[config.mk]
export PLATFORM = ihp-sg13g2
export DESIGN_NAME = spi_slave_tx_flat
export DESIGN_NICKNAME = d
export VERILOG_FILES = /design/src/rtl/spi_pkg.sv /design/src/rtl/spi_slave_tx_if.sv /design/src/rtl/sync_ff.sv /design/src/rtl/spi_slave_tx.sv /design/src/flat_wrapper.sv
export SDC_FILE = /design/constraint.sdc
export NUM_CORES = 1
export LEC_CHECK = 0
export BUFFER_PORTS_ARGS = -buffer_cell sg13g2_buf_2
export CAP_MARGIN = 20
export CORE_MARGIN = 22
export CORE_UTILIZATION = 58
export DETAILED_ROUTE_END_ITERATION = 10
export PLACE_DENSITY = 0.82
export RECOVER_POWER = 25
export SLEW_MARGIN = 20
export SYNTH_ARGS = -nofsm -noshare
export SYNTH_HDL_FRONTEND = slang
export SYNTH_SLANG_ARGS = --single-unit
[constraint.sdc]
create_clock -name clk -period 1.6 [get_ports clk]
set_clock_uncertainty 0.1 [all_clocks]
set_input_delay 0 -clock clk [delete_from_list [all_inputs] [get_ports clk]]
set_output_delay 0 -clock clk [all_outputs]
set_load 0.01 [all_outputs]
[src/rtl/spi_pkg.sv]
// spi_pkg: shared constants and types for the SPI responder path.
//   SPI_DATA_W     default frame width in bits
//   MSB_FIRST      bit order on the wire
//   spi_tx_state_t transmitter states (IDLE, SHIFT, DRAIN)
package spi_pkg;

  localparam int SPI_DATA_W = 16;
  localparam bit MSB_FIRST  = 1'b1;

  typedef enum logic [1:0] {
    IDLE,
    SHIFT,
    DRAIN
  } spi_tx_state_t;

endpackage

[src/rtl/spi_slave_tx_if.sv]
// spi_slave_tx_if: bundles the parallel sample handshake, the SPI pins and
// the status pulses of the SPI responder.
//   slave  modport : view of the responder (spi_slave_tx)
//   master modport : view of the sample source / host model
interface spi_slave_tx_if
  import spi_pkg::*;
#(
  parameter int DATA_W = SPI_DATA_W
);

  logic [DATA_W-1:0] data_in;
  logic              data_valid;
  logic              data_ready;
  logic              spi_sck;
  logic              spi_cs_n;
  logic              spi_miso;
  logic              spi_miso_oe;
  logic              frame_done;
  logic              frame_abort;
  logic              underrun;
  logic              overrun;

  modport slave (
    input  data_in, data_valid, spi_sck, spi_cs_n,
    output data_ready, spi_miso, spi_miso_oe,
    output frame_done, frame_abort, underrun, overrun
  );

  modport master (
    output data_in, data_valid, spi_sck, spi_cs_n,
    input  data_ready, spi_miso, spi_miso_oe,
    input  frame_done, frame_abort, underrun, overrun
  );

endinterface

[src/rtl/sync_ff.sv]
// sync_ff: single-bit multi-flop synchronizer for asynchronous pins.
//   clk  in   destination clock
//   d    in   asynchronous input
//   q    out  synchronized output, STAGES clk later
// No reset: the chain must keep tracking the pin through a reset so that a
// pin already held low does not look like a fresh edge once reset releases.
module sync_ff #(
  parameter int STAGES = 2
) (
  input  logic clk,
  input  logic d,
  output logic q
);

  logic [STAGES-1:0] chain;

  always_ff @(posedge clk) begin
    chain <= {chain[STAGES-2:0], d};
  end

  assign q = chain[STAGES-1];

endmodule

[src/rtl/spi_slave_tx.sv]
// spi_slave_tx: SPI Mode-0 responder returning filtered samples to the host.
// SCK and CS_n are oversampled in the clk domain; nothing runs on SCK.
//   clk, rst           system clock, synchronous active-high reset
//   bus.data_in/valid  sample word and its single-cycle strobe
//   bus.data_ready     holding register empty (writes are never refused)
//   bus.spi_sck/cs_n   host clock and chip select (asynchronous)
//   bus.spi_miso/_oe   serial data and its tri-state enable
//   bus.frame_done     full DATA_W-bit frame completed
//   bus.frame_abort    CS_n rose before DATA_W bits
//   bus.underrun       frame started with no fresh word (last word resent)
//   bus.overrun        unread held word overwritten
module spi_slave_tx
  import spi_pkg::*;
#(
  parameter int DATA_W      = SPI_DATA_W,
  parameter int SYNC_STAGES = 2
) (
  input  logic clk,
  input  logic rst,
  spi_slave_tx_if.slave bus
);

  localparam int               CNT_W    = $clog2(DATA_W + 1);
  localparam logic [CNT_W-1:0] CNT_LAST = CNT_W'(DATA_W - 1);
  localparam int               OUT_BIT  = MSB_FIRST ? DATA_W - 1 : 0;

  logic sck_s, cs_n_s, sck_d, cs_n_d;
  logic sck_rise, sck_fall, cs_fall, cs_rise;

  spi_tx_state_t     state_q, state_nx;
  logic [DATA_W-1:0] shift_q, shift_nx;
  logic [DATA_W-1:0] hold_q, hold_nx;
  logic [DATA_W-1:0] last_q, last_nx;
  logic              hold_full_q, hold_full_nx;
  logic [CNT_W-1:0]  cnt_q, cnt_nx;
  logic              done_q, done_nx, abort_q, abort_nx;
  logic              under_q, under_nx, over_q, over_nx;
  logic              load;

  sync_ff #(.STAGES(SYNC_STAGES)) u_sync_sck (
    .clk (clk),
    .d   (bus.spi_sck),
    .q   (sck_s)
  );

  sync_ff #(.STAGES(SYNC_STAGES)) u_sync_cs_n (
    .clk (clk),
    .d   (bus.spi_cs_n),
    .q   (cs_n_s)
  );

  // Edge-detect stage: one extra flop behind each synchronizer
  always_ff @(posedge clk) begin
    sck_d  <= sck_s;
    cs_n_d <= cs_n_s;
  end

  assign sck_rise = sck_s & ~sck_d;
  assign sck_fall = ~sck_s & sck_d;
  assign cs_fall  = ~cs_n_s & cs_n_d;
  assign cs_rise  = cs_n_s & ~cs_n_d;

  // A frame start takes priority over a coincident sck_rise, which is simply
  // not counted because only SHIFT counts edges.
  assign load = (state_q == IDLE) && cs_fall;

  always_comb begin
    state_nx     = state_q;
    shift_nx     = shift_q;
    hold_nx      = hold_q;
    last_nx      = last_q;
    hold_full_nx = hold_full_q;
    cnt_nx       = cnt_q;
    done_nx      = 1'b0;
    abort_nx     = 1'b0;
    under_nx     = 1'b0;
    over_nx      = 1'b0;

    if (load) begin
      if (hold_full_q) begin
        shift_nx     = hold_q;
        last_nx      = hold_q;
        // A strobe in the load cycle refills the slot just vacated
        hold_full_nx = bus.data_valid;
        if (bus.data_valid) hold_nx = bus.data_in;
      end else if (bus.data_valid) begin
        shift_nx = bus.data_in;
        last_nx  = bus.data_in;
      end else begin
        shift_nx = last_q;
        under_nx = 1'b1;
      end
      cnt_nx   = '0;
      state_nx = SHIFT;
    end else if (bus.data_valid) begin
      over_nx      = hold_full_q;
      hold_nx      = bus.data_in;
      hold_full_nx = 1'b1;
    end

    case (state_q)
      SHIFT: begin
        if (cs_rise) begin
          abort_nx = 1'b1;
          state_nx = IDLE;
        end else begin
          if (sck_rise) begin
            cnt_nx = cnt_q + 1'b1;
            if (cnt_q == CNT_LAST) state_nx = DRAIN;
          end
          if (sck_fall) begin
            shift_nx = MSB_FIRST ? {shift_q[DATA_W-2:0], 1'b0}
                                 : {1'b0, shift_q[DATA_W-1:1]};
          end
        end
      end
      DRAIN: begin
        if (cs_rise) begin
          done_nx  = 1'b1;
          state_nx = IDLE;
        end
      end
      default: ;
    endcase
  end

  // State / control register stage
  always_ff @(posedge clk) begin
    if (rst) begin
      state_q     <= IDLE;
      hold_full_q <= 1'b0;
      shift_q     <= '0;
      last_q      <= '0;
      cnt_q       <= '0;
      done_q      <= 1'b0;
      abort_q     <= 1'b0;
      under_q     <= 1'b0;
      over_q      <= 1'b0;
    end else begin
      state_q     <= state_nx;
      hold_full_q <= hold_full_nx;
      shift_q     <= shift_nx;
      last_q      <= last_nx;
      cnt_q       <= cnt_nx;
      done_q      <= done_nx;
      abort_q     <= abort_nx;
      under_q     <= under_nx;
      over_q      <= over_nx;
    end
  end

  // Holding data is qualified by hold_full_q and needs no reset
  always_ff @(posedge clk) begin
    hold_q <= hold_nx;
  end

  assign bus.spi_miso    = (state_q == SHIFT) ? shift_q[OUT_BIT] : 1'b0;
  assign bus.spi_miso_oe = (state_q != IDLE);
  assign bus.data_ready  = ~hold_full_q;
  assign bus.frame_done  = done_q;
  assign bus.frame_abort = abort_q;
  assign bus.underrun    = under_q;
  assign bus.overrun     = over_q;

endmodule

[src/flat_wrapper.sv]
// flat-port wrapper written by rule: the top's interface ports become plain ports
module spi_slave_tx_flat import spi_pkg::*;
#(
  parameter int DATA_W      = SPI_DATA_W,
  parameter int SYNC_STAGES = 2
)
  (clk, rst, bus_data_in, bus_data_valid, bus_spi_sck, bus_spi_cs_n, bus_data_ready, bus_spi_miso, bus_spi_miso_oe, bus_frame_done, bus_frame_abort, bus_underrun, bus_overrun);
  spi_slave_tx_if #(.DATA_W(DATA_W)) bus_i ();
  input  logic clk;
  input  logic rst;
  input wire logic [$bits(bus_i.data_in)-1:0] bus_data_in;
  input wire logic [$bits(bus_i.data_valid)-1:0] bus_data_valid;
  input wire logic [$bits(bus_i.spi_sck)-1:0] bus_spi_sck;
  input wire logic [$bits(bus_i.spi_cs_n)-1:0] bus_spi_cs_n;
  output wire logic [$bits(bus_i.data_ready)-1:0] bus_data_ready;
  output wire logic [$bits(bus_i.spi_miso)-1:0] bus_spi_miso;
  output wire logic [$bits(bus_i.spi_miso_oe)-1:0] bus_spi_miso_oe;
  output wire logic [$bits(bus_i.frame_done)-1:0] bus_frame_done;
  output wire logic [$bits(bus_i.frame_abort)-1:0] bus_frame_abort;
  output wire logic [$bits(bus_i.underrun)-1:0] bus_underrun;
  output wire logic [$bits(bus_i.overrun)-1:0] bus_overrun;
  assign bus_i.data_in = bus_data_in;
  assign bus_i.data_valid = bus_data_valid;
  assign bus_i.spi_sck = bus_spi_sck;
  assign bus_i.spi_cs_n = bus_spi_cs_n;
  assign bus_data_ready = bus_i.data_ready;
  assign bus_spi_miso = bus_i.spi_miso;
  assign bus_spi_miso_oe = bus_i.spi_miso_oe;
  assign bus_frame_done = bus_i.frame_done;
  assign bus_frame_abort = bus_i.frame_abort;
  assign bus_underrun = bus_i.underrun;
  assign bus_overrun = bus_i.overrun;
  spi_slave_tx #(.DATA_W(DATA_W), .SYNC_STAGES(SYNC_STAGES)) u_core (.clk(clk), .rst(rst), .bus(bus_i));
endmodule
[ihp-sg13g2_excerpts/config.mk]
# Some lines of ihp-sg13g2/config.mk
# A value set with ?= is a default, which the design's own settings replace.
export DONT_USE_CELLS += \
sg13g2_lgcp_1 \
sg13g2_sighold \
sg13g2_slgcp_1 \
sg13g2_dfrbp_2
export MIN_ROUTING_LAYER    ?= Metal2
export MAX_ROUTING_LAYER    ?= Metal5
[ihp-sg13g2_excerpts/tech.lef]
# Some lines of ihp-sg13g2/lef/sg13g2_tech.lef
LAYER Metal2
  TYPE ROUTING ;
  DIRECTION VERTICAL ;
  PITCH 0.48 ;
  WIDTH 0.20 ;
END Metal2
LAYER Metal3
  TYPE ROUTING ;
  DIRECTION HORIZONTAL ;
  PITCH 0.42 ;
  WIDTH 0.20 ;
END Metal3
LAYER Metal4
  TYPE ROUTING ;
  DIRECTION VERTICAL ;
  PITCH 0.48 ;
  WIDTH 0.20 ;
END Metal4
LAYER Metal5
  TYPE ROUTING ;
  DIRECTION HORIZONTAL ;
  PITCH 0.42 ;
  WIDTH 0.20 ;
END Metal5
# Some lines of ihp-sg13g2/lef/sg13g2_stdcell.lef
SITE CoreSite
  CLASS CORE ;
  SIZE 0.48 BY 3.78 ;
END CoreSite
[ihp-sg13g2_excerpts/setRC.tcl]
# Some lines of ihp-sg13g2/setRC.tcl
# kohm/um and pF/um, for estimates until the routed wires are extracted.
set_layer_rc -layer Metal2 -resistance 2.53519E-03 -capacitance 1.69121E-04
set_layer_rc -layer Metal3 -resistance 1.54329E-03 -capacitance 1.82832E-04
set_layer_rc -layer Metal4 -resistance 6.31424E-04 -capacitance 1.66454E-04
set_layer_rc -layer Metal5 -resistance 6.84051E-04 -capacitance 8.57431E-05
set_wire_rc -signal -resistance 2.07259E-03 -capacitance 1.73072E-04
set_wire_rc -clock -resistance 2.48603E-03 -capacitance 1.44812E-04
[ihp-sg13g2_excerpts/cells.lib]
/* Excerpt of the cell library that the flow read, with its values unchanged. Cells: for some kinds
   of gate, the type with the most instances after synthesis of the first run. It also covers part
   of the worst setup path after layout of the first run. Some of that path's arcs have their delay
   table, with only the index points near the path's slews and loads. Of an arc's conditions, only
   those that set its delay on the path are kept. Everything else is left out. */
/* ihp-sg13g2/lib/sg13g2_stdcell_typ_1p20V_25C.lib */
library (sg13g2_stdcell_typ_1p20V_25C) {
  delay_model : table_lookup;
  capacitive_load_unit (1,pf);
  leakage_power_unit : "1pW";
  time_unit : "1ns";
  voltage_unit : "1V";
  nom_temperature : 25;
  nom_voltage : 1.2;
  operating_conditions (sg13g2_stdcell_typ_1p20V_25C) {
    process : 1;
    temperature : 25;
    voltage : 1.2;
  }
  lu_table_template (TIMING_DELAY_7x7ds1) {
    variable_1 : input_net_transition;
    variable_2 : total_output_net_capacitance;
  }
  cell (sg13g2_a21oi_1) {
    area : 9.072;
    cell_leakage_power : 114.477;
    pin (Y) {
      direction : "output";
      function : "!((A1*A2)+B1)";
    }
    pin (A1) {
      direction : "input";
      capacitance : 0.00301392;
    }
    pin (A2) {
      direction : "input";
      capacitance : 0.00304949;
    }
    pin (B1) {
      direction : "input";
      capacitance : 0.00287829;
    }
  }
  cell (sg13g2_buf_1) {
    area : 7.2576;
    pin (X) {
      direction : "output";
      function : "A";
      timing () {
        related_pin : "A";
        timing_sense : positive_unate;
        timing_type : combinational;
        cell_rise (TIMING_DELAY_7x7ds1) {
          index_1 ("0.0966, 0.174");
          index_2 ("0.039, 0.0648");
          values ( \
            "0.192875, 0.26469", \
            "0.214343, 0.286279" \
          );
        }
      }
    }
    pin (A) {
      direction : "input";
      capacitance : 0.00226339;
    }
  }
  cell (sg13g2_dfrbpq_1) {
    area : 48.9888;
    cell_leakage_power : 510.516;
    pin (Q) {
      direction : "output";
      function : "IQ";
      timing () {
        related_pin : "CLK";
        timing_sense : non_unate;
        timing_type : rising_edge;
        cell_fall (TIMING_DELAY_7x7ds1) {
          index_1 ("0.0186, 0.0966");
          index_2 ("0.0234, 0.039");
          values ( \
            "0.209118, 0.243731", \
            "0.246853, 0.281603" \
          );
        }
      }
    }
    pin (CLK) {
      direction : "input";
      capacitance : 0.00276968;
    }
    pin (D) {
      direction : "input";
      capacitance : 0.00141962;
    }
    pin (RESET_B) {
      direction : "input";
      capacitance : 0.00508666;
    }
    ff (IQ,IQN) {
      clear : "RESET_B'";
      clocked_on : "CLK";
      next_state : "D";
    }
  }
  cell (sg13g2_mux2_1) {
    area : 18.144;
    cell_leakage_power : 246.339;
    pin (X) {
      direction : "output";
      function : "(!S*A0)+(S*A1)";
      timing () {
        related_pin : "S";
        timing_sense : negative_unate;
        timing_type : combinational;
        when : "(A0 * !A1)";
        cell_fall (TIMING_DELAY_7x7ds1) {
          index_1 ("0.0966, 0.174, 0.3294");
          index_2 ("0.001, 0.0234");
          values ( \
            "0.171992, 0.237997", \
            "0.193266, 0.259153", \
            "0.223782, 0.289763" \
          );
        }
      }
    }
    pin (A0) {
      direction : "input";
      capacitance : 0.00278055;
    }
    pin (A1) {
      direction : "input";
      capacitance : 0.00288461;
    }
    pin (S) {
      direction : "input";
      capacitance : 0.00505031;
    }
  }
  cell (sg13g2_nand2_1) {
    area : 7.2576;
    cell_leakage_power : 81.2456;
    pin (Y) {
      direction : "output";
      function : "!(A*B)";
    }
    pin (A) {
      direction : "input";
      capacitance : 0.00288593;
    }
    pin (B) {
      direction : "input";
      capacitance : 0.00297812;
    }
  }
  cell (sg13g2_nand2_2) {
    area : 10.8864;
    pin (Y) {
      direction : "output";
      function : "!(A*B)";
      timing () {
        related_pin : "A";
        timing_sense : negative_unate;
        timing_type : combinational;
        cell_fall (TIMING_DELAY_7x7ds1) {
          index_1 ("0.174, 0.3294");
          index_2 ("0.001, 0.0468");
          values ( \
            "0.0604594, 0.205843", \
            "0.0763355, 0.262417" \
          );
        }
      }
    }
    pin (A) {
      direction : "input";
      capacitance : 0.00559162;
    }
    pin (B) {
      direction : "input";
      capacitance : 0.00571313;
    }
  }
  cell (sg13g2_nor2_1) {
    area : 7.2576;
    pin (Y) {
      direction : "output";
      function : "!(A+B)";
      timing () {
        related_pin : "A";
        timing_sense : negative_unate;
        timing_type : combinational;
        cell_rise (TIMING_DELAY_7x7ds1) {
          index_1 ("0.0186, 0.0966, 0.174");
          index_2 ("0.001, 0.0234");
          values ( \
            "0.0419479, 0.172917", \
            "0.0656106, 0.20404", \
            "0.078468, 0.231196" \
          );
        }
      }
    }
    pin (A) {
      direction : "input";
      capacitance : 0.00304068;
    }
    pin (B) {
      direction : "input";
      capacitance : 0.00291906;
    }
  }
  cell (sg13g2_o21ai_1) {
    area : 9.072;
    pin (Y) {
      direction : "output";
      function : "!((A1+A2)*B1)";
      timing () {
        related_pin : "A2";
        timing_sense : negative_unate;
        timing_type : combinational;
        cell_rise (TIMING_DELAY_7x7ds1) {
          index_1 ("0.0966, 0.174");
          index_2 ("0.001, 0.0234");
          values ( \
            "0.0878974, 0.251992", \
            "0.108542, 0.286795" \
          );
        }
      }
    }
    pin (A1) {
      direction : "input";
      capacitance : 0.00337155;
    }
    pin (A2) {
      direction : "input";
      capacitance : 0.0033406;
    }
    pin (B1) {
      direction : "input";
      capacitance : 0.00320963;
    }
  }
}
Word level (Yosys, flattened, before mapping) --
Index checks and enable logic that the tools add are counted.
Cells by class: add/subtract/negate cells 1, equal/unequal tests 4, muxes and demuxes 25, bitwise operators 13, reductions and logical operators 8
Operators with widths (count):
- $mux 16 | 9
- $mux 5 | 4
- $mux 2 | 5
- $not 1->1 | 9
- $mux 1 | 6
- $reduce_or 3->1 | 2
- $add 5x1->5 const B | 1
- $eq 5x4->1 const B | 1
- $and 1x1->1 | 4
- $pmux 2 s2 | 1
- $reduce_bool 2->1 | 2
- $reduce_or 2->1 | 2
- $eq 2x1->1 const B | 1
- $eq 2x2->1 const B | 1
- $logic_not 2->1 | 1
- $ne 2x1->1 const B | 1
- $logic_and 1x1->1 | 1
Storage, ports and cells: register bits 66, input port bits 21, output and inout bits 7, logic and storage cells 65

Logic depth before layout (Yosys ltp) --
Gate-level depths: netlist of the first run.
depth after elaboration 8, mapped depth 6, gate-level depth less buffers 5

Cells and area by module --
From an unflattened synthesis of the first run, not the netlist that was laid out.
Unflattened totals: cells, all modules 284, area total of the unflattened synthesis 5660.9 µm²
By module, submodules not included:
- spi_slave_tx | times used 1, cells an instance 278, area an instance 5450.5 µm², sequential area each 3037.3 µm²
- sync_ff | times used 2, cells an instance 3, area an instance 105.2 µm², sequential area each 98.0 µm²

Worst setup path after synthesis of the first run --
No wires, ideal clock.
kind reg2reg, start reg u_core.cs_n_d, end reg u_core.hold_q[12], library setup time 0.122 ns, arrival 0.891 ns, data required time 1.378 ns, setup slack 0.487 ns, cell stages (with the launch flop) 7, path buffers 2, period minus slack after synthesis 1.113 ns, path through dfrbpq_1 nor2b_2 nand2_2 o21ai_1 buf_2 buf_8 mux2_1
On the way: cells in the longest elaborated chain, start to end 3, elaborated cells between the ends (all ways) 4, those cells by class eq/ne: 1; mux: 1; bitwise: 1; reduce/logical: 1
Ends and longest elaborated chain:
- from (decl) | line spi_slave_tx.sv:27 | logic sck_s, cs_n_s, sck_d, cs_n_d;
- from (signal assigned) | line spi_slave_tx.sv:55 | cs_n_d <= cs_n_s;
- $and 1x1->1 (*) | line spi_slave_tx.sv:60 | assign cs_fall = ~cs_n_s & cs_n_d;
- $logic_and 1x1->1 (*) | line spi_slave_tx.sv:65 | assign load = (state_q == IDLE) && cs_fall;
- $ne 2x1->1 (no source line) / $mux 16 (equally long branches)
- to (signal assigned) | line spi_slave_tx.sv:154 | hold_q <= hold_nx;
- to (decl) | line spi_slave_tx.sv:32 | logic [DATA_W-1:0] hold_q, hold_nx;
Every way passes the cells marked *; elsewhere a longest branch is shown, timed or not. A chain may end at the register's enable or synchronous reset.

Worst setup path after layout of the first run --
start reg u_core.state_q[0], end reg u_core.hold_q[5]
On the way: cells in the longest elaborated chain, start to end 3, elaborated cells between the ends (all ways) 4, those cells by class eq/ne: 1; mux: 1; reduce/logical: 2
Ends and longest elaborated chain:
- from (decl) | line spi_slave_tx.sv:30 | spi_tx_state_t state_q, state_nx;
- from (signal assigned) | line spi_slave_tx.sv:140 | state_q <= state_nx;
- $logic_not 2->1 (*) | line spi_slave_tx.sv:65
- $logic_and 1x1->1 (*) | line spi_slave_tx.sv:65
- $ne 2x1->1 (no source line) / $mux 16 (equally long branches)
Marked as above.

The excerpt's cells in the synthesized netlist of the first run --
Cells by type:
- dfrbpq_1 | count 66, total area 3233.3 µm²
- mux2_1 | count 37, total area 671.3 µm²
- nand2_1 | count 36, total area 261.3 µm²
- a21oi_1 | count 24, total area 217.7 µm²
- buf_1 | count 8, total area 58.1 µm²
- o21ai_1 | count 6, total area 54.4 µm²
- nor2_1 | count 4, total area 29.0 µm²
- nand2_2 | count 1, total area 10.9 µm²
- types not in the excerpt (19) | count 105, total area 1108.6 µm²
- total | count 287, total area 5644.6 µm²

Slew, load and delay along the final worst setup path of the first run --
With extracted wires. A load is pins plus wire; the timer also models wire resistance, so a delay can differ from the table's value at that load.
Launch: kind reg2reg, clock arrival at the launching flip-flop 0.3310 ns
Arcs:
- dfrbpq_1 | timing arc CLK->Q, edge in and out rise->fall, wire delay to the input 0.0000 ns, slew at the input 0.0337 ns, output load 0.0292 pF, arc delay 0.2292 ns, output arrival 0.5602 ns
- nor2_1 | timing arc A->Y, edge in and out fall->rise, wire delay to the input 0.0003 ns, slew at the input 0.0952 ns, output load 0.0198 pF, arc delay 0.1810 ns, output arrival 0.7415 ns
- nand2_2 | timing arc A->Y, edge in and out rise->fall, wire delay to the input 0.0003 ns, slew at the input 0.1805 ns, output load 0.0233 pF, arc delay 0.1326 ns, output arrival 0.8743 ns
- o21ai_1 | timing arc A2->Y, edge in and out fall->rise, wire delay to the input 0.0004 ns, slew at the input 0.1050 ns, output load 0.0082 pF, arc delay 0.1437 ns, output arrival 1.0184 ns
- buf_1 | timing arc A->X, edge in and out rise->rise, wire delay to the input 0.0001 ns, slew at the input 0.1219 ns, output load 0.0638 pF, arc delay 0.2679 ns, output arrival 1.2863 ns
- mux2_1 | timing arc S->X, edge in and out rise->fall, wire delay to the input 0.0010 ns, slew at the input 0.2640 ns, output load 0.0034 pF, arc delay 0.2181 ns, output arrival 1.5054 ns
End of the path: arrival 1.5055 ns, data required time 1.7133 ns, setup slack 0.2078 ns

==> results of run 1 <==
==> worst max-delay path: cells and delay by family, from the launching register on <==
kind	cells	cell delay [ns]
AOI/OAI and AO/OA	1	0.14
buffers and inverters	1	0.27
DFF	1	0.23
muxes	1	0.22
and+or+nand+nor	2	0.31
==> area by class of cell <==
| cell class | instances | area [µm²] | area share |
|---|---|---|---|
| tie | 66 | 479 | 0.0666 |
| sequential | 66 | 3230 | 0.450 |
| inverter | 9 | 49.0 | 0.00681 |
| clock inverter | 14 | 76.2 | 0.0106 |
| timing repair buffer | 71 | 767 | 0.107 |
| clock buffer | 17 | 392 | 0.0545 |
| multi-input combinational | 194 | 2190 | 0.305 |
==> layout by cell type, fill, tap and decap left out, drive strengths merged, types with 8 or more instances in the layout <==
master / instances
nand3b: 13
a21oi: 24
buf: 67
a21o: 15
dlygate4sd3: 21
nand4: 13
nand3: 17
mux2: 37
inv: 23
nand2: 37
tiehi: 66
nand2b: 8
dfrbpq: 66
==> state kept, by name, indices dropped and copies added, names as in the netlist, 2 cells and up <==
signal                    cells
u_core.hold_q                16
u_core.last_q                16
u_core.u_sync_sck.chain       2
u_core.cnt_q                  5
u_core.shift_q               16
u_core.state_q                2
u_core.u_sync_cs_n.chain      2
==> what timing repair did <==
item                      4_1_cts  5_1_grt
setup buffers                   0        0
hold buffers                   20        1
hold endpoints to repair       52        1
==> logic make-up (layout without fill, tap and decap cells) <==
logic type      count (synthesis)  count (layout)  synth area share
xor+xnor                        4               4            0.0103
compound gates                 45              45            0.0820
simple gates                  108             108             0.178
buf+inv                        26             111            0.0370
other cells                     1              66           0.00129
flops                          66              66             0.573
mux                            37              37             0.119
==> synth_stat cells (all sizes together) <==
cell type and number:
nor4 5, mux2 37, dfrbpq 66, o21ai 6
and4 1, and3 1, nand4 13, nor2 5
xnor2 4, nand2 37, nand3b 13, nor2b 3
inv 9, nand3 17, nand2b 8, a21oi 24
a21o 15, buf 17, nor3 3, and2 2
tiehi 1
==> metrics by stage <==
step | util | power [µW]
2_1_floorplan | - | 2570
3_3_place_gp | 0.687 | 2640
3_5_place_dp | 0.687 | 2650
4_1_cts | 0.772 | 3940
5_1_grt | 0.773 | 4040
6_report | 0.773 | 3930
==> worst min-delay path by stage <==
stage          slack [ns]                          end  cells after the start
4_1_cts              0.02  u_core.u_sync_cs_n.chain[0]                      2
3_3_place_gp       -0.009   u_core.u_sync_sck.chain[0]                      1
5_1_grt              0.02  u_core.u_sync_cs_n.chain[0]                      2
6_report             0.04  u_core.u_sync_cs_n.chain[0]                      2
3_5_place_dp       -0.008  u_core.u_sync_cs_n.chain[0]                      1
2_1_floorplan       -0.07  u_core.u_sync_cs_n.chain[0]                      0
==> per-layer routing <==
metal / vias to the layer above / global-route usage
Metal1: 1287 / -
Metal2: 1059 / 0.182
Metal3: 46 / 0.0980
Metal4: 0 / 0
Metal5: - / 0
==> power breakdown <==
group	internal, µW	switching, µW
Sequential	2350	38.2
Clock	779	491
Combinational	145	132
Total	3270	661
==> out/qor_table.md, run 1 <==
| Item | Value | Unit |
|---|---|---|
| Nature of the critical path endpoint | register | - |
| Routed wl Metal3 | 3.86 | mm |
| Clock tree from TritonCTS | done | - |
| Total via count in the routed design | 2392 | - |
| Topmost layer with routed signal wires | Metal4 | - |
| Starting density of the core | 0.607 | - |
| Clk buf depth | 2 | - |
| Number of tap cells added at floorplan | 0 | - |
| Post-detailed-route count of antenna-violating nets | 0 | - |
| Count of state elements after synthesis | 66 | - |
| Clock sink total | 66 | - |
| Final wirelength | 9.40 | mm |
| Fraction of layout instances using a drive strength above 1 | 0.103 | - |
| Wire length of the first global-routing pass | 14.9 | mm |
| First-pass iteration count of the detailed router | 4 | - |
| Max capacitance violation total | 0 | - |
| Violations in the final reports | fanout limit | - |
| DRC errors left | 0 | - |
| Critical Path AT | 1.51 | ns |
| Cell area after synthesis | 5640 | µm² |
| Ant. Diodes | 0 | - |
| Vertical extent of the die | 143 | µm |
| Category of the critical setup timing path | reg2reg | - |
| Type of element launching the critical path | register | - |
| Die X-Extent | 143 | µm |
| Area of all placed cells without fillers | 7190 | µm² |
| Cell count after synthesis | 287 | - |
| Overflow left after global routing | 0 | - |
| Endpoints failing hold | 0 | - |
| Smallest hold slack | 0.0360 | ns |
| Distinct cell type count of the synthesized netlist | 27 | - |
| Power density cells | 547 | nW/µm² |
| Critical path cell sequence | nor2_1 > nand2_2 > o21ai_1 > buf_1 > mux2_1 | - |
| Layout Area Growth over Synthesis | 27.4 | % |
| Portion of the post-synthesis area used by sequential elements | 0.573 | - |
| Worst setup path endpoint | u_core.hold_q[5] | - |
| Wire length on Metal2 | 5.23 | mm |
| Leakage dissipation | 0.185 | µW |
| Number of global-route vias before repair | 2443 | - |
| Deepest level of the CTS H-tree | 4 | - |
| Clock-pin slew reported for the worst setup and hold paths after clock tree synthesis | 0.03 | ns |
| Standard cell core area | 9300 | µm² |
| Hold path start | bus_spi_cs_n | - |
| Pin count of the biggest net entering global routing | 17 | - |
| Pins over their fanout limit | 1 | - |
| Kind of path behind the tightest hold check | in2reg | - |
| Max incr delay on CP | 0.27 | ns |
| FP Rows | 25 | - |
| Total GRT Usage | 0.0674 | - |
| HPWL Detailed | 6.89 | mm |
| Maximum VDD drop | 5270 | µV |
| Worst-margin pin slew | 0.433 | ns |
| Count of endpoints failing setup in the final report | 0 | - |
| Nets@finish | 446 | - |
| Startpoint of the most critical register-to-register path | u_core.state_q[0] | - |
| Initial antenna violation count | 0 | - |
| Setup repair after global routing missed its margin | no | - |
| Quantity of I/O buffers inserted on ports | 27 | - |
| Fmax | 718 | MHz |
| Length in cells of the worst reg-to-reg path | 5 | - |
| Routed WL per cell | 21.5 | µm |
| Setup Slack @ Placement | 0.249 | ns |
| Number of buffers added by the clock tree synthesis step | 17 | - |
| Cell at the slowest stage of the critical path | sg13g2_buf_1 | - |
| I/O pin cnt | 28 | - |
| Worst setup path startpoint | u_core.state_q[0] | - |
| Leading cell types by total area after synthesis | sg13g2_dfrbpq_1 57%, sg13g2_mux2_1 12%, sg13g2_nand2_1 4.6% | - |
| Number of placed instances with taps included | 385 | - |
| Via-per-instance ratio | 5.47 | - |
| Buffer cell driving the clock tree root | sg13g2_buf_4 | - |
| TNS Setup | 0 | ns |
| Cells resized by post-CTS repair | 0 | - |
| Synthesized area per cell | 19.7 | µm² |
| Final clock period utilization by the worst path | 0.870 | - |
| Die Footprint | 20300 | µm² |
| Number of violations reported at the end of detailed-routing iteration 0 | 146 | - |
| Final cell count without fillers | 437 | - |
| Fill cells | 354 | - |
| R2r endpoint | u_core.hold_q[5] | - |
| Sum of Metal4 wire segment lengths after detailed routing | 308 | µm |
| Latest clock arrival within the worst-skew pair | 0.33 | ns |
| Ys Warns | 1 | - |
| Post-Place Cell Area | 6390 | µm² |
| Peak fanout along the critical path | 8 | - |
| Setup slack on the worst flop-to-flop path | 0.21 | ns |
| Placer Congestion | 0.485 | - |
| Run status | finished, violations left | - |
| Yosys top cell area share | 0.573 | - |
| Max-slew headroom | 0.827 | - |
| PnR worst setup slack | 0.208 | ns |
| Clock period minus final worst setup slack | 1.39 | ns |
| Required time of the critical path | 1.71 | ns |
| Top cell type by total area after synthesis | sg13g2_dfrbpq_1 | - |
| Slew Viols, Final | 0 | - |
No activity file was read; power rests on OpenSTA's default activity.
==> run 2, diff against run 1 <==
--- a/config.mk
+++ b/config.mk
@@ -12,6 +12,7 @@
 export DETAILED_ROUTE_END_ITERATION = 10
 export PLACE_DENSITY = 0.82
 export RECOVER_POWER = 25
+export SETUP_SLACK_MARGIN = 0.5
 export SLEW_MARGIN = 20
 export SYNTH_ARGS = -nofsm -noshare
 export SYNTH_HDL_FRONTEND = slang
==> out/qor_table.md, run 2 (synthesis results as in run 1) <==
| Item | Value | Unit | vs previous |
|---|---|---|---|
| Nature of the critical path endpoint | register | - |  |
| Vertical extent of the die | 143 | µm | unchanged |
| Max capacitance violation total | 0 | - | unchanged |
| Hold path start | bus_spi_sck | - |  |
| Buffer cell driving the clock tree root | sg13g2_buf_4 | - |  |
| Final clock period utilization by the worst path | 0.843 | - | -0.0272 |
| Deepest level of the CTS H-tree | 4 | - | unchanged |
| FP Rows | 25 | - | unchanged |
| Pin count of the biggest net entering global routing | 17 | - | unchanged |
| Setup repair after global routing missed its margin | yes | - |  |
| Worst-margin pin slew | 0.336 | ns | -0.0975 ns |
| Total via count in the routed design | 2682 | - | +12% |
| Die Footprint | 20300 | µm² | unchanged |
| Category of the critical setup timing path | reg2reg | - |  |
| Number of buffers added by the clock tree synthesis step | 17 | - | unchanged |
| Initial antenna violation count | 0 | - | unchanged |
| Peak fanout along the critical path | 8 | - | unchanged |
| Sum of Metal4 wire segment lengths after detailed routing | 899 | µm | +190% |
| Max incr delay on CP | 0.23 | ns | -0.04 ns |
| Die X-Extent | 143 | µm | unchanged |
| Biggest regs | u_core.hold_q: 16 flops, u_core.last_q: 16 flops, u_core.shift_q: 16 flops | - |  |
| Clock sink total | 66 | - | unchanged |
| Area of all placed cells without fillers | 7690 | µm² | +7.0% |
| Standard cell core area | 9300 | µm² | unchanged |
| Number of tap cells added at floorplan | 0 | - | unchanged |
| Final wirelength | 11.6 | mm | +23% |
| Nets@finish | 474 | - | +6.3% |
| Clock tree from TritonCTS | done | - |  |
| Pins over their fanout limit | 1 | - | unchanged |
| Number of violations reported at the end of detailed-routing iteration 0 | 160 | - | +9.6% |
| Critical Path AT | 1.46 | ns | -0.05 ns |
| Maximum VDD drop | 5840 | µV | +11% |
| Critical path cell sequence | nor2_1 > nand2_1 > o21ai_1 > buf_2 > buf_8 > mux2_1 | - |  |
| Quantity of I/O buffers inserted on ports | 27 | - | unchanged |
| Fmax | 741 | MHz | +3.2% |
| First-pass iteration count of the detailed router | 4 | - | unchanged |
| Clk buf depth | 2 | - | unchanged |
| Layout Area Growth over Synthesis | 36.3 | % |  |
| Overflow left after global routing | 0 | - | unchanged |
| Violations in the final reports | fanout limit | - |  |
| Endpoints failing hold | 0 | - | unchanged |
| Startpoint of the most critical register-to-register path | u_core.state_q[1] | - |  |
| Ant. Diodes | 0 | - | unchanged |
| HPWL Detailed | 7.02 | mm | +1.8% |
| Total GRT Usage | 0.0756 | - | +0.00825 |
| Family of cells with the greatest summed delay on the critical path | simple AND/OR/NAND/NOR gates | - |  |
| DRC errors left | 0 | - | unchanged |
| I/O pin cnt | 28 | - | unchanged |
| Starting density of the core | 0.607 | - | unchanged |
| Final Total Pwr | 3990 | µW | +1.5% |
| Clock period minus final worst setup slack | 1.35 | ns | -0.0435 ns |
| Max-slew headroom | 0.866 | - | +0.0389 |
| Fraction of layout instances using a drive strength above 1 | 0.194 | - | +0.0906 |
| Most frequent standard cell in the layout excluding fill and tap cells | sg13g2_tiehi | - |  |
| Worst setup path startpoint | u_core.state_q[1] | - |  |
| Latest clock arrival within the worst-skew pair | 0.33 | ns | about the same |
| Wire length on Metal2 | 6.37 | mm | +22% |
| Power density cells | 519 | nW/µm² | -5.1% |
| Routed WL per cell | 24.9 | µm | +16% |
| Post-Place Cell Area | 6380 | µm² | -0.20% |
| Number of global-route vias before repair | 2623 | - | +7.4% |
| Cell at the slowest stage of the critical path | sg13g2_dfrbpq_1 | - |  |
| Wire length of the first global-routing pass | 16.8 | mm | +12% |
| Run status | finished, violations left | - |  |
| Placer Congestion | 0.481 | - | -0.85% |
| TNS Setup | 0 | ns | unchanged |
| Slew Viols, Final | 0 | - | unchanged |
| Post-detailed-route count of antenna-violating nets | 0 | - | unchanged |
| Type of element launching the critical path | register | - |  |
| Routed wl Metal3 | 4.31 | mm | +12% |
| Highest-count cells in the layout ignoring fill and taps | 66 x sg13g2_tiehi, 63 x sg13g2_dfrbpq_1, 37 x sg13g2_nand2_1, 37 x sg13g2_mux2_1, 36 x sg13g2_buf_2 | - |  |
| Via-per-instance ratio | 5.77 | - | +5.4% |
| Kind of path behind the tightest hold check | in2reg | - |  |
| Count of endpoints failing setup in the final report | 0 | - | unchanged |
| Clock-pin slew reported for the worst setup and hold paths after clock tree synthesis | 0.03 | ns | about the same |
| Required time of the critical path | 1.71 | ns | about the same |
| CP Buf/Inv Count | 2 | - | +1 |
| Leakage dissipation | 0.167 | µW | -9.9% |
==> run 2: cell types whose count changed in the layout (fill, tap and decap cells not counted), sizes merged <==
cell	change
buf	+24
dlygate4sd3	+4
==> run 2: per-stage QoR <==
step | utilization | instances | hold WS [ns] | setup slack [ns]
after floorplan | - | 352 | -0.0678 | 0.507
after global placement | 0.686 | 385 | -0.00928 | 0.313
after detailed placement | 0.686 | 385 | -0.00874 | 0.259
after CTS | 0.802 | 458 | 0.0233 | 0.467
after global routing | 0.827 | 465 | 0.0158 | 0.189
final | 0.827 | 465 | 0.0379 | 0.251
==> run 2: power breakdown <==
part	switching, µW	internal, µW	total (µW)
logic	164	180	344
registers	40.9	2350	2390
clock network	480	778	1260
==> run 2: final timing paths <==
| kind | endpoint | slack [ns] | cells after the start |
|---|---|---|---|
| hold / removal | u_core.u_sync_sck.chain[0] | 0.04 | 2 |
| setup reg to reg | u_core.hold_q[12] | 0.25 | 6 |
| hold reg to reg | u_core.u_sync_sck.chain[1] | 0.10 | 0 |
| setup / recovery | u_core.hold_q[12] | 0.25 | 6 |
==> run 2: metal layers <==
layer,GRT usage,up-vias,share of wire
Metal2,0.212,1217,0.55
Metal4,0.000235,0,0.078
Metal3,0.105,120,0.37
Metal1,-,1345,-
Metal5,0,-,0
==> run 2: area by class of cell <==
cell class	count	area, µm²
Inverter	9	50.8
Sequential cell	66	3240
Fill cell	306	1610
Clock buffer	17	392
Tie cell	66	479
Multi-Input combinational cell	194	2300
Clock inverter	14	76.2
Timing Repair Buffer	99	1150
==> run 2: what timing repair did <==
| action | 4_1_cts | 5_1_grt |
|---|---|---|
| hold endpoints to repair | 52 | 0 |
| setup buffers | 17 | 7 |
| pin swaps | 5 | 12 |
| hold buffers | 25 | 0 |
| gates resized for setup | 20 | 41 |
| setup endpoints to repair | 50 | 55 |
==> run 3, diff against run 2 <==
--- a/config.mk
+++ b/config.mk
@@ -5,12 +5,13 @@
 export SDC_FILE = /design/constraint.sdc
 export NUM_CORES = 1
 export LEC_CHECK = 0
+export ABC_AREA = 1
 export BUFFER_PORTS_ARGS = -buffer_cell sg13g2_buf_2
 export CAP_MARGIN = 20
 export CORE_MARGIN = 22
-export CORE_UTILIZATION = 58
+export CORE_UTILIZATION = 53
 export DETAILED_ROUTE_END_ITERATION = 10
-export PLACE_DENSITY = 0.82
+export PLACE_DENSITY = 0.78
 export RECOVER_POWER = 25
 export SETUP_SLACK_MARGIN = 0.5
 export SLEW_MARGIN = 20
==> constraint.sdc (replaced) <==
create_clock -name clk -period 1.23 [get_ports clk]
set_clock_uncertainty 0.1 [all_clocks]
set_input_delay 0 -clock clk [delete_from_list [all_inputs] [get_ports clk]]
set_output_delay 0 -clock clk [all_outputs]
set_load 0.01 [all_outputs]
==> out/qor_table.md, run 3 <==
| Item | Value | Unit | vs previous |
|---|---|---|---|
| Length in cells of the worst reg-to-reg path | 9 | - | +3 |
| Starting density of the core | 0.542 | - | -0.0648 |
| Type of element launching the critical path | register | - |  |
| Max capacitance violation total | 0 | - | unchanged |
| Hold path endpoint | u_core.last_q[4] | - |  |
| Setup repair after global routing missed its margin | yes | - |  |
| Standard cell core area | 10600 | µm² | +14% |
| Cell count after synthesis | 364 | - | +27% |
| Layout Area Growth over Synthesis | 44.0 | % |  |
| Die Footprint | 22000 | µm² | +8.1% |
| Cell at the slowest stage of the critical path | sg13g2_dfrbpq_2 | - |  |
| Wire length of the first global-routing pass | 17.8 | mm | +5.8% |
| Clock period minus final worst setup slack | 1.20 | ns | -0.146 ns |
| Largest family of logic cells by synthesized area | simple AND/OR/NAND/NOR gates | - |  |
| Yosys top cell area share | 0.561 | - | -0.0119 |
| Count of endpoints failing setup in the final report | 0 | - | unchanged |
| Placer Congestion | 0.480 | - | -0.29% |
| Die X-Extent | 148 | µm | +4.0% |
| R2r endpoint | u_core.shift_q[5] | - |  |
| Maximum VDD drop | 8410 | µV | +44% |
| Biggest regs | u_core.hold_q: 16 flops, u_core.last_q: 16 flops, u_core.shift_q: 16 flops | - |  |
| Total GRT Usage | 0.0717 | - | -0.00394 |
| HPWL Detailed | 7.58 | mm | +8.0% |
| Buffer cell driving the clock tree root | sg13g2_buf_4 | - |  |
| Critical path cell sequence | buf_2 > nor2_2 > nor3_2 > buf_2 > nor2_2 > buf_2 > buf_8 > nand2_1 > a21oi_1 | - |  |
| Count of state elements after synthesis | 66 | - | unchanged |
| Final Total Pwr | 5350 | µW | +34% |
| Post-route core utilization | 0.781 | - | -0.0465 |
| Final wirelength | 12.4 | mm | +7.3% |
| Highest-count cells in the layout ignoring fill and taps | 66 x sg13g2_tiehi, 63 x sg13g2_dfrbpq_1, 50 x sg13g2_nand2_1, 35 x sg13g2_inv_1, 34 x sg13g2_buf_1 | - |  |
| Ys Warns | 1 | - | unchanged |
| PnR worst setup slack | 0.0277 | ns | -0.224 ns |
| Most frequent standard cell in the layout excluding fill and tap cells | sg13g2_tiehi | - |  |
| Fmax | 832 | MHz | +12% |
| Slew Viols, Final | 0 | - | unchanged |
| Pins over their fanout limit | 1 | - | unchanged |
| Quantity of I/O buffers inserted on ports | 27 | - | unchanged |
| Startpoint of the most critical register-to-register path | u_core.cs_n_d | - |  |
| Worst hold path cell count | 6 | - | +4 |
| Switch Pwr | 984 | µW | +44% |
| Initial antenna violation count | 0 | - | unchanged |
| Family of cells with the greatest summed delay on the critical path | buffers and inverters | - |  |
| Kind of path behind the tightest hold check | in2reg | - |  |
| Total via count in the routed design | 3009 | - | +12% |
| CP Buf/Inv Count | 4 | - | +2 |
| Smallest hold slack | 0.0321 | ns | -0.00582 ns |
| Peak fanout along the critical path | 5 | - | -3 |
| Number of tap cells added at floorplan | 0 | - | unchanged |
| Leakage dissipation | 0.216 | µW | +30% |
| Portion of the post-synthesis area used by sequential elements | 0.561 | - | -0.0119 |
| Critical Path AT | 1.30 | ns | -0.16 ns |
| Latest clock arrival within the worst-skew pair | 0.33 | ns | about the same |
| Final clock period utilization by the worst path | 0.977 | - | +0.135 |
| Setup Slack @ Placement | 0.0856 | ns | -0.174 ns |
| Clk buf depth | 2 | - | unchanged |
| Violations in the final reports | fanout limit | - |  |
| Most frequent cell on the critical path | sg13g2_buf_2 | - |  |
| Most common flop cell mapped by yosys | sg13g2_dfrbpq_1 | - |  |
| Setup slack on the worst flop-to-flop path | 0.03 | ns | -0.22 ns |
| Final cell count without fillers | 550 | - | +18% |
| Via-per-instance ratio | 5.47 | - | -5.1% |
| Ant. Diodes | 0 | - | unchanged |
| Routed WL per cell | 22.6 | µm | -9.3% |
| Worst-margin pin slew | 0.223 | ns | -0.113 ns |
| Nature of the critical path endpoint | register | - |  |
| Number of buffers added by the clock tree synthesis step | 17 | - | unchanged |
| Max-slew headroom | 0.911 | - | +0.0451 |
| Cell area after synthesis | 5760 | µm² | +2.1% |
| Relative contribution of sequential cells to total power | 0.583 | - | -0.016 |
| Post-detailed-route count of antenna-violating nets | 0 | - | unchanged |
| Nets@finish | 559 | - | +18% |
| Simple logic cell fraction of the synthesized area | 0.232 | - | +0.0542 |
| Top cell type by total area after synthesis | sg13g2_dfrbpq_1 | - |  |
| I/O pin cnt | 28 | - | unchanged |
| FP Rows | 27 | - | +8.0% |
| Endpoints failing hold | 0 | - | unchanged |
| Top post-synthesis cells by count | 66 x sg13g2_dfrbpq_1, 66 x sg13g2_nand2_1, 51 x sg13g2_a21oi_1 | - |  |
| Clk network pwr share | 0.309 | - | -0.006 |
| First-pass iteration count of the detailed router | 6 | - | +2 |
| Leading cell types by total area after synthesis | sg13g2_dfrbpq_1 56%, sg13g2_nand2_1 8.3%, sg13g2_a21oi_1 8.0% | - |  |
| Number of placed instances with taps included | 472 | - | +23% |
| Logic pwr share | 0.108 | - | +0.022 |
| Hold path start | bus_data_valid | - |  |
| Pin count of the biggest net entering global routing | 17 | - | unchanged |
| Number of global-route vias before repair | 2870 | - | +9.4% |
| Fraction of layout instances using a drive strength above 1 | 0.267 | - | +0.0737 |
| DRC errors left | 0 | - | unchanged |
| Clock-pin slew reported for the worst setup and hold paths after clock tree synthesis | 0.03 | ns | about the same |
| Fraction of synthesized cell area in xor and xnor cells | 0 | - | -0.0103 |
| Category of the critical setup timing path | reg2reg | - |  |
| Synthesized area per cell | 15.8 | µm² | -19% |
| Vertical extent of the die | 148 | µm | +4.0% |
| Number of violations reported at the end of detailed-routing iteration 0 | 310 | - | +94% |
| Clock sink total | 66 | - | unchanged |
| Net Sw Frac | 0.184 | - | +0.0124 |
| Run status | finished, violations left | - |  |
| Compound-cell area share of the yosys netlist | 0.129 | - | +0.0471 |
| Required time of the critical path | 1.33 | ns | -0.38 ns |
| Overflow left after global routing | 0 | - | unchanged |
| Distinct cell type count of the synthesized netlist | 20 | - | -26% |
| Internal power | 4370 | µW | +32% |
| Power density cells | 645 | nW/µm² | +24% |
| Max incr delay on CP | 0.20 | ns | -0.03 ns |
| Multiplexer area fraction after synthesis | 0.0157 | - | -0.103 |
| Clock tree from TritonCTS | done | - |  |
| Deepest level of the CTS H-tree | 4 | - | unchanged |
==> run 3: cell types whose count changed after synthesis, moves of 12 or more <==
cell	delta
sg13g2_o21ai_1	+25
sg13g2_nor2_1	+20
sg13g2_nand4_1	-12
sg13g2_nand2b_1	+14
sg13g2_a21o_1	-15
sg13g2_mux2_1	-32
sg13g2_nand3b_1	-13
sg13g2_a21oi_1	+27
sg13g2_nor2b_1	+17
sg13g2_inv_1	+18
sg13g2_nand2_1	+30
==> run 3: cells by family (layout without fill, tap and decap cells) <==
group | count (synthesis) | after routing
AO/OA/AOI/OAI | 82 | 82
buffers and inverters | 47 | 168
flip-flops | 66 | 66
multiplexers | 5 | 5
other | 1 | 66
AND/OR/NAND/NOR | 163 | 163
==> run 3: stage by stage <==
stage / cell area, µm² / setup TNS, ns
after floorplan: 6280 / 0
after global placement: 6600 / 0
after detailed placement: 6600 / 0
after CTS: 7760 / 0
after global routing: 8300 / -0.0399
final: 8300 / 0
==> run 3: final cells by class <==
| cell class | instances | area, µm² |
|---|---|---|
| inverter | 28 | 180 |
| clock inverter | 14 | 76.2 |
| fill | 416 | 2330 |
| tie | 66 | 479 |
| multi-input combinational | 250 | 2440 |
| timing repair buffer | 109 | 1490 |
| sequential | 66 | 3240 |
| clock buffer | 17 | 392 |
==> run 3: worst max-delay path by stage <==
stage	start	to	cells past startpoint
finish	u_core.cs_n_d	u_core.shift_q[5]	9
global route	u_core.cs_n_d	u_core.shift_q[3]	9
CTS	u_core.cs_n_d	u_core.hold_q[3]	8
detailed placement	u_core.cs_n_d	u_core.shift_q[3]	7
global placement	u_core.state_q[1]	u_core.shift_q[7]	7
floorplan	u_core.cs_n_d	u_core.hold_q[0]	10
==> run 3: timing repair <==
| item | CTS | global route |
|---|---|---|
| endpoints found under the hold margin | 57 | 0 |
| endpoints found under the setup margin | 63 | 64 |
| gates resized for setup | 53 | 65 |
| setup buffers | 12 | 14 |
| cloned | 0 | 0 |
| hold buffers | 21 | 0 |
| pin swaps | 9 | 20 |
==> run 3: power by group through the flow <==
stage	combinational, µW	clock (µW)	sequential [µW]
detailed placement	354	0	3140
CTS	458	1670	3110
global route	624	1780	3130
global placement	345	0	3140
finish	577	1650	3120
floorplan	268	0	3120
==> run 3: layer usage <==
layer | vias up | GRT usage | wire (µm) | share of wire
Metal2 | 1383 | 0.203 | 7380 | 0.59
Metal4 | 2 | 0.00170 | 620 | 0.050
Metal1 | 1527 | - | - | -
Metal5 | - | 0 | 8 | 0.00064
Metal3 | 97 | 0.0961 | 4410 | 0.36
==> run 3: tightest hold or removal path: stages <==
cell,delay (ns)
sg13g2_buf_2,0.09
sg13g2_inv_1,0.08
sg13g2_o21ai_1,0.12
sg13g2_a21oi_2,0.07
sg13g2_a21oi_2,0.04
sg13g2_nor2_1,0.03
